==> config.mk <==
export PLATFORM = ihp-sg13g2
export DESIGN_NAME = md_issue_ctrl
export DESIGN_NICKNAME = d
export VERILOG_FILES = /design/src/rtl/md_issue_ctrl.sv
export SDC_FILE = /design/constraint.sdc
export NUM_CORES = 1
export LEC_CHECK = 0
export BUFFER_PORTS_ARGS = -buffer_cell sg13g2_buf_4
export CAP_MARGIN = 10
export CORE_AREA = 20 20 83 86
export CTS_CLUSTER_DIAMETER = 100
export DETAILED_ROUTE_END_ITERATION = 10
export DIE_AREA = 0 0 103 106
export GPL_TIMING_DRIVEN = 0
export SKIP_CTS_REPAIR_TIMING = 1
export SYNTH_ARGS = -nofsm -noshare
export SYNTH_HDL_FRONTEND = slang
export SYNTH_SLANG_ARGS = --single-unit
==> constraint.sdc <==
create_clock -name clk -period 1.4 [get_ports clk]
set_clock_uncertainty 0.15 [all_clocks]
set_input_delay 0.35 -clock clk [delete_from_list [all_inputs] [get_ports clk]]
set_output_delay 0.35 -clock clk [all_outputs]
set_load 0.01 [all_outputs]
==> src/rtl/md_issue_ctrl.sv <==
// md_issue_ctrl: requester side of the multiply/divide unit handshake, between D and E.
//
// Accepts MD-class instructions from D, issues a one-cycle start pulse plus opcode to the
// MD unit and shadows the unit's latency with a down-counter so that D is held while a
// mult/div is in flight. mfhi/mflo/mthi/mtlo are held by the same window.
//
// Optional feature: define MD_CHECK_EN to compare md_busy_i against the shadow counter
// every cycle and raise a sticky md_err_o on any mismatch. Without it md_err_o is 0 and
// md_busy_i is ignored.
//
// Ports:
//   clk          clock
//   reset        synchronous, active-high reset
//   d_valid_i    D-stage instruction valid
//   d_md_op_i    D-stage MD class: 0 none, 1 mult, 2 multu, 3 div, 4 divu,
//                5 mfhi, 6 mflo, 7 mthi, 8 mtlo, 9..15 treated as none
//   d_flush_i    kill the D-stage instruction this cycle
//   md_busy_i    busy from the MD unit
//   stall_d_o    hold D and freeze the PC (combinational)
//   md_start_o   one-cycle start pulse to the MD unit (registered)
//   md_op_o      opcode presented with md_start_o, or 5..8 for one cycle on mf*/mt* accept
//   pred_busy_o  predicted MD-busy window
//   md_err_o     sticky handshake mismatch
module md_issue_ctrl #(
    parameter int unsigned MULT_LAT = 5,
    parameter int unsigned DIV_LAT  = 10
) (
    input  logic       clk,
    input  logic       reset,
    input  logic       d_valid_i,
    input  logic [3:0] d_md_op_i,
    input  logic       d_flush_i,
    input  logic       md_busy_i,
    output logic       stall_d_o,
    output logic       md_start_o,
    output logic [3:0] md_op_o,
    output logic       pred_busy_o,
    output logic       md_err_o
);

    localparam int unsigned MaxLat  = (MULT_LAT > DIV_LAT) ? MULT_LAT : DIV_LAT;
    localparam int unsigned CntW    = $clog2(MaxLat + 2);
    // One extra count covers the ISSUE cycle, before the unit raises busy.
    localparam logic [CntW-1:0] MultLoad = CntW'(MULT_LAT + 1);
    localparam logic [CntW-1:0] DivLoad  = CntW'(DIV_LAT + 1);

    typedef enum logic [1:0] {
        StIdle,
        StIssue,
        StWaitM,
        StWaitD
    } state_e;

    state_e          state_q, state_d;
    logic [CntW-1:0] cnt_q, cnt_d;
    logic            md_start_q, md_start_d;
    logic [3:0]      md_op_q, md_op_d;

    logic is_md, is_long, is_mult, tracking, accept;

    assign is_md   = d_valid_i & ~d_flush_i & (d_md_op_i >= 4'd1) & (d_md_op_i <= 4'd8);
    assign is_long = (d_md_op_i >= 4'd1) & (d_md_op_i <= 4'd4);
    assign is_mult = (d_md_op_i == 4'd1) | (d_md_op_i == 4'd2);

    // Non-idle state is exactly md_start_q | (cnt_q != 0).
    assign tracking = (state_q != StIdle);
    assign accept   = is_md & ~tracking;

    always_comb begin
        cnt_d      = (cnt_q != '0) ? cnt_q - CntW'(1) : '0;
        md_start_d = 1'b0;
        md_op_d    = 4'd0;
        state_d    = state_q;

        if (accept) begin
            md_op_d    = d_md_op_i;
            md_start_d = is_long;
            if (is_long) begin
                cnt_d = is_mult ? MultLoad : DivLoad;
            end
        end

        unique case (state_q)
            StIdle: begin
                if (accept && is_long) begin
                    state_d = StIssue;
                end
            end
            StIssue: begin
                // md_op_q still holds the long opcode during the issue cycle.
                if (cnt_d == '0) begin
                    state_d = StIdle;
                end else if ((md_op_q == 4'd1) || (md_op_q == 4'd2)) begin
                    state_d = StWaitM;
                end else begin
                    state_d = StWaitD;
                end
            end
            StWaitM, StWaitD: begin
                if (cnt_d == '0) begin
                    state_d = StIdle;
                end
            end
            default: state_d = StIdle;
        endcase
    end

    always_ff @(posedge clk) begin
        if (reset) begin
            state_q    <= StIdle;
            cnt_q      <= '0;
            md_start_q <= 1'b0;
            md_op_q    <= 4'd0;
        end else begin
            state_q    <= state_d;
            cnt_q      <= cnt_d;
            md_start_q <= md_start_d;
            md_op_q    <= md_op_d;
        end
    end

    assign stall_d_o   = is_md & tracking;
    assign md_start_o  = md_start_q;
    assign md_op_o     = md_op_q;
    assign pred_busy_o = tracking;

`ifdef MD_CHECK_EN
    logic err_q;
    logic busy_exp;

    // Busy expected from the cycle after ISSUE until the counter's last nonzero cycle.
    assign busy_exp = ((cnt_q != '0) & ~md_start_q & (cnt_q != CntW'(1))) |
                      (cnt_q == CntW'(1));

    always_ff @(posedge clk) begin
        if (reset) begin
            err_q <= 1'b0;
        end else if (md_busy_i != busy_exp) begin
            err_q <= 1'b1;
        end
    end

    assign md_err_o = err_q;
`else
    logic unused_md_busy;
    assign unused_md_busy = md_busy_i;
    assign md_err_o       = 1'b0;
`endif

endmodule

# ---- Word-level counts from Yosys, hierarchy flattened
# Cells that the tools add are included.
dict set report word_totals {
  regBits 11
}
dict set report classes {
  addsub 1
  n_lt_le_gt_ge 3
  n_eq_ne 9
  mux 9
  n_bitwise 10
  reduce_logical 9
}
# op count
set op_table {}
lappend op_table {{$mux W4} 4}
lappend op_table {{$eq A4 B1 Y1 const B} 2}
lappend op_table {{$eq A4 B2 Y1 const B} 2}
lappend op_table {{$and A1 B1 Y1} 6}
lappend op_table {{$mux W2} 3}
lappend op_table {{$pmux W2 S3} 1}
lappend op_table {{$eq A2 B2 Y1 const B} 2}
lappend op_table {{$ge A4 B1 Y1 const B} 1}
lappend op_table {{$le A4 B3 Y1 const B} 1}
lappend op_table {{$le A4 B4 Y1 const B} 1}
lappend op_table {{$logic_not A4 Y1} 1}
lappend op_table {{$ne A2 B2 Y1 const B} 2}
lappend op_table {{$reduce_bool A4 Y1} 1}
lappend op_table {{$reduce_or A2 Y1} 2}
lappend op_table {{$sub A4 B1 Y4 const B} 1}
lappend op_table {{$not A1 Y1} 3}
lappend op_table {{$eq A2 B1 Y1 const B} 1}
lappend op_table {{$logic_not A2 Y1} 1}
lappend op_table {{$reduce_and A2 Y1} 1}
lappend op_table {{$reduce_bool A2 Y1} 1}
lappend op_table {{$logic_and A1 B1 Y1} 1}
lappend op_table {{$logic_or A1 B1 Y1} 1}
lappend op_table {{$mux W1} 1}
lappend op_table {{$or A1 B1 Y1} 1}

# ---- Longest topological paths before layout
# Gate-level depths: netlist (run 1).
dict set report depth {
  depth_word 9
  mapped_depth 5
  mapped_depth_nobuf 4
}

# ---- Least setup slack after synthesis (run 1)
# No wires, ideal clock.
dict set report synth_timing {
  kind {in2out}
  startpoint {input port d_md_op_i[0]}
  endpoint {output port stall_d_o}
  t_arrival_ns 0.827
  path_slack_ns 0.073
  path_stages 3
  path_cell_list {or3_2 xnor2_1 nor4_1}
}
dict set report synth_via {
  elab_chain_len 4
}
# element line
set synth_rtl {}
lappend synth_rtl {{from (decl)} 31} ;# input logic [3:0] d_md_op_i,
lappend synth_rtl {{$ge A4 B1 Y1} 61} ;# assign is_md = d_valid_i & ~d_flush_i & (d_md_op_i >= 4'd1) & (d_md_op_i <= 4'd8);
lappend synth_rtl {{$and A1 B1 Y1} 61}
lappend synth_rtl {{$and A1 B1 Y1 (*)} 61}
lappend synth_rtl {{$and A1 B1 Y1 (*)} 122} ;# assign stall_d_o = is_md & tracking;
lappend synth_rtl {{to (decl)} 34} ;# output logic stall_d_o,
# Every way passes the cells marked *; elsewhere a longest branch is shown, timed or not.

# ---- Worst setup path in the final report (run 1)
# Ends and elaborated chain as after synthesis.

==> metrics.yaml, run 1 <==
drv_fanout: 0
antenna_found_initial: 0
yosys_warnings: 1
synth_top_cell_by_area: "dfrbpq_1"
synth_area_leaders: "dfrbpq_1 (53%), nor3_1 (6.2%), xnor2_1 (4.3%)"
seq_area_frac_synth_pct: 53.04
port_buffers: 13
hold-worst-slack_ps: 184.9
num_rows: 16
setup_viol: 1
period_share_pct: 105.5
critPathKind: "in -> out"
drv_cap: 0
period_needed_ps: 1477
synth_area_um2: 1016
ant_nets: 0
path_cells: "buf_16, or3_2, xnor2_1, nor4_2, buf_4"
hold_viol: 0
cts_root_buf: "buf_2"
p_per_area_nw_per_um2: 436.0
htreeDepth: 1
drt_iter0_drc: 39
cts_buffers: 3
cellLeakagePower_nw: 156.2
grt_usage_pct: 2.312
synthXorXnorAreaFrac_pct: 4.286
taps: 0
synth-compound-area-share_pct: 7.857
synth_comb_area_leader: "simple AND/OR/NAND/NOR gates"
cts_tree: "built"
hold_class: "in -> reg"
crit_arrival_ps: 980
start_kind: "input port"
ys_top_cells_by_count: "dfrbpq_1 (11), nor3_1 (7), and2_1 (4), inv_1 (4)"
wirelength_um: 1780
num_antenna_cells: 0
crit_buf_inv: 2
drtPass1Iterations: 4
max-slew-margin-rel_pct: 92.86
area_growth_syn_to_layout_pct: 35.36
synth.avg_cell_area_um2: 17.52
violations: "setup timing"
clk_pin_slew_ps: 60
drc: 0
post-route-util_pct: 36.44
cp_max_fo: 4
die_w_um: 103
critPathCaptureType: "output port"
dp_hpwl_um: 1458
grt_overflow: 0
viasPerCell: 5.345
worstMarginPinSlew_ps: 179.1
max_stage_delay_ps: 190
detail_route.wl_per_cell_um: 20.46
die_height_um: 106
max_freq_mhz: 677.2
critPathTopFamily: "simple AND/OR/NAND/NOR gates"
initial_core_util_pct: 26.92
synthDominantCellAreaShare_pct: 53.04
drive_above_1_share_pct: 24.14
vias: 465
report.final.slew_viol_count: 0
dpl_worst_slack_ps: -112.5
muxShareOfSynthArea_pct: 1.786
yosys.area_share.simple_pct: 26.61
ys.flop_type: "dfrbpq_1"
cts.sinks: 11
synth_cell_types: 25
rsz0062_at_grt: "true"
place_congestion: 0.5084
grt_max_degree: 9
io_pins: 17
final_nets: 97
die_area_um2: 10920
outcome: "finished with violations"
synth_cells: 58
ir_drop_v: 0.003617
critPathRequiredTime_ps: 900
core_area_um2: 3774
wl_metal2_um: 1017
grt_first_pass_wirelength_um: 2757
cp_slowest_cell: "or3_2"
grt_pass1_vias: 488
dr_wl_metal4_um: 32
clk_latency_ps: 160
cts_buffer_depth: 2
metal3WireLength_um: 729
synth.most_common_cell: "dfrbpq_1"
ys_ff_latch: 11
setup_ws_ps: -76.59
## final timing paths
path	start	to	slack (ps)	cells past startpoint
worst max-delay path	d_md_op_i[0]	stall_d_o	-80	5
worst min-delay path	reset	state_q[0]	180	2
worst max register to register	state_q[0]	cnt_q[3]	340	5
worst min register to register	state_q[0]	state_q[0]	190	2
## through the flow
stage	instance area (µm²)	total power, mW	setup TNS (ps)	cells
2_1_floorplan	1089	0.4721	0	68
3_3_place_gp	1277	0.4918	-115.9	81
3_5_place_dp	1285	0.4939	-112.5	82
4_1_cts	1317	0.5954	-119.0	86
5_1_grt	1375	0.6210	-138.3	87
6_report	1375	0.5997	-76.59	87
## per-layer routing
| layer | track usage [%] | part of all wire, % | vias up |
|---|---|---|---|
| Metal1 | - | - | 255 |
| Metal2 | 5.977 | 57 | 200 |
| Metal3 | 3.621 | 41 | 10 |
| Metal4 | 0 | 1.8 | 0 |
| Metal5 | 0 | 0 | - |
## flip-flops by register name, summed over array words and instances (netlist names)
register,count
cnt_q,4
md_op_o,4
md_start_o,1
state_q,2
## where the power goes
| part | switching (mW) | internal (mW) |
|---|---|---|
| logic | 0.0267 | 0.0322 |
| registers | 0.00369 | 0.431 |
| clock network | 0.0613 | 0.0449 |
| total | 0.0917 | 0.508 |
## worst register-to-register path, stage delays in order, from the launching register on
cell	delay [ps]
dfrbpq_1	200
nor2_2	110
nand3b_1	110
buf_4	110
or2_1	150
a21o_1	120
## cell type report
class	count	area (µm²)
inverters	4	21.77
clock buffers	3	27.22
multi-input cells	38	422.8
flip-flops and latches	11	538.9
fillers	247	2399
clock inverters	1	5.443
repair buffers	15	243.1
plain buffers	3	29.03
tie cells	12	87.09
## placed cells by master, fill, tap and decap left out
cell type,count
or4_1,1
buf_1,4
nand3_1,1
nor2_1,1
xnor2_1,3
dfrbpq_1,11
nand2b_1,1
nor3_1,7
buf_2,3
or3_2,1
nand2_1,1
nand3b_1,2
a21o_1,2
nor4_2,2
nor2b_1,1
and2_1,4
buf_16,1
buf_8,1
or2_1,1
tielo,1
tiehi,11
nor2_2,1
inv_1,5
buf_4,12
mux2_1,1
o21ai_1,3
a21oi_1,3
nor4_1,2
## cell families after synthesis
family	count (synthesis)
DFF	11
xor gates and xnor gates	3
muxes	1
AOI/OAI and AO/OA	8
and+or+nand+nor	26
buffers and inverters	7
other	2
(Power assumes the default switching activity.)
==> run 2: changes to the inputs <==
--- a/config.mk
+++ b/config.mk
@@ -12,7 +12,9 @@
 export DETAILED_ROUTE_END_ITERATION = 10
 export DIE_AREA = 0 0 103 106
 export GPL_TIMING_DRIVEN = 0
+export SETUP_SLACK_MARGIN = 0.2
 export SKIP_CTS_REPAIR_TIMING = 1
+export SKIP_LAST_GASP = 1
 export SYNTH_ARGS = -nofsm -noshare
 export SYNTH_HDL_FRONTEND = slang
 export SYNTH_SLANG_ARGS = --single-unit
==> run 2 against run 1 <==
  * The run still ends with setup timing unresolved
  * Final cell count did not move
  * Global-route usage up 0.067 points
  * Combinational power decreased by 9.2%
  * Sequential power barely moved
  * Die area stayed put
  * Power about the same
  * Worst setup slack worse by 9.7 ps
  * Hold slack got worse by 9.8 ps
  * Largest power group unchanged
  * Largest cell class unchanged
  * Via count down 5.6%
  * Routed wire length decreased by 2.4%
  * Critical endpoint unchanged
  * Critical path depth stayed put
==> metrics.yaml, run 2 (synthesized netlist as in run 1, its figures left out) <==
outcome: "finished with violations"
violations: "setup timing"
cts.sinks: 11  # unchanged
drv_fanout: 0  # unchanged
power_uw: 599.8  # about the same
final_common_cell: "buf_4"
grt_pass1_vias: 486  # -0.41%
final_cell_mix: "buf_4 (14), dfrbpq_1 (11), tiehi (11)"
grt_max_degree: 9  # unchanged
p_per_area_nw_per_um2: 449.1  # +3.0%
hold-worst-slack_ps: 175.0  # -9.829 ps
cellLeakagePower_nw: 156.7  # +0.37%
ant_nets: 0  # unchanged
port_buffers: 13  # unchanged
hold_viol: 0  # unchanged
period_needed_ps: 1486  # +9.748 ps
dpl_worst_slack_ps: -89.89  # +22.64 ps
die_area_um2: 10920  # unchanged
max_stage_delay_ps: 200  # about the same
cts_tree: "built"
ir_drop_v: 0.001854  # -49%
min_to: "state_q[0]"
fillers: 255  # +3.2%
antenna_found_initial: 0  # unchanged
die_height_um: 106  # unchanged
die_w_um: 103  # unchanged
area_growth_syn_to_layout_pct: 31.43
wirelength_um: 1737  # -2.4%
drtPass1Iterations: 4  # unchanged
min_path_cells: 2  # unchanged
path_cells: "buf_4, or3_2, xnor2_1, nor4_2, buf_4"
detail_route.wl_per_cell_um: 19.97  # -2.4%
initial_core_util_pct: 26.92  # unchanged
setup_ws_ps: -86.34  # -9.748 ps
hp-start: "reset"
fin_cells: 87  # unchanged
grt_first_pass_wirelength_um: 2779  # +0.80%
ff2ff_setup_slack_ps: 350  # about the same
worstReg2RegStart: "state_q[0]"
critical_path.most_common_cell: "buf_4"
worstMarginPinSlew_ps: 201.8  # +22.68 ps
critPathTopFamily: "simple AND/OR/NAND/NOR gates"
hold_class: "in -> reg"
r2r_end: "md_op_o[1]"
cts_root_buf: "buf_2"
drv_cap: 0  # unchanged
taps: 0  # unchanged
post-route-util_pct: 35.38  # -1.1 points
drive_above_1_share_pct: 24.14  # unchanged
cp_slowest_cell: "or3_2"
drc: 0  # unchanged
setup_viol: 1  # unchanged
core_area_um2: 3774  # unchanged
cts_buffer_depth: 2  # unchanged
final_nets: 97  # unchanged
htreeDepth: 1  # unchanged
crit_buf_inv: 2  # unchanged
critPathCaptureType: "output port"
max-slew-margin-rel_pct: 91.95  # -0.90 points
report.final.slew_viol_count: 0  # unchanged
io_pins: 17  # unchanged
clk_latency_ps: 170  # about the same
cts_buffers: 3  # unchanged
start_kind: "input port"
rsz0062_at_grt: "true"
num_antenna_cells: 0  # unchanged
place_congestion: 0.5033  # -1.0%
vias: 439  # -5.6%
cp_max_fo: 4  # unchanged
crit_arrival_ps: 990  # about the same
placed_cells_incl_taps: 82  # unchanged
grt_overflow: 0  # unchanged
worstRegToRegCells: 5  # unchanged
critPathKind: "in -> out"
grt_usage_pct: 2.379  # +0.067 points
max_freq_mhz: 672.8  # -0.66%
period_share_pct: 106.2  # +0.70 points
critPathRequiredTime_ps: 900  # about the same
viasPerCell: 5.046  # -5.6%
num_rows: 16  # unchanged
drt_iter0_drc: 31  # -21%
dp_hpwl_um: 1438  # -1.4%
clk_pin_slew_ps: 70  # about the same
## run 2: final cells by class
class                   instances  area, µm²  share of cell area (%)
repair buffers                 15      203.2                   15.22
plain buffers                   3      29.03                   2.174
tie cells                      12      87.09                   6.522
clock inverters                 1      5.443                  0.4076
flip-flops and latches         11      538.9                   40.35
clock buffers                   3      27.22                   2.038
multi-input cells              38      422.8                   31.66
inverters                       4      21.77                   1.630
## run 2: worst max-delay path by stage
stage	from	to	slack, ps	cells after the start
global route	d_md_op_i[0]	stall_d_o	-110	5
finish	d_md_op_i[0]	stall_d_o	-90	5
floorplan	d_md_op_i[0]	stall_d_o	120	3
global placement	d_md_op_i[0]	stall_d_o	-90	5
CTS	d_md_op_i[0]	stall_d_o	-90	5
detailed placement	d_md_op_i[0]	stall_d_o	-90	5
## run 2: layer usage
layer / GRT usage (%) / vias to the layer above / wire length, µm / part of all wire (%)
Metal5: 0 / - / 0 / 0
Metal4: 0 / 0 / 26 / 1.5
Metal3: 3.588 / 5 / 708 / 41
Metal2: 6.345 / 183 / 1001 / 58
Metal1: - / 251 / - / -
## run 2: where the power goes
group          total (mW)  switching (mW)  internal, mW
Clock               0.112          0.0670        0.0450
Combinational      0.0535          0.0265        0.0270
Sequential          0.434         0.00374         0.430
## run 2: per-stage QoR
stage	area [µm²]	setup TNS (ps)
detailed placement	1295	-89.89
finish	1335	-86.34
global placement	1288	-85.54
CTS	1328	-93.29
global route	1335	-113.3
floorplan	1100	0
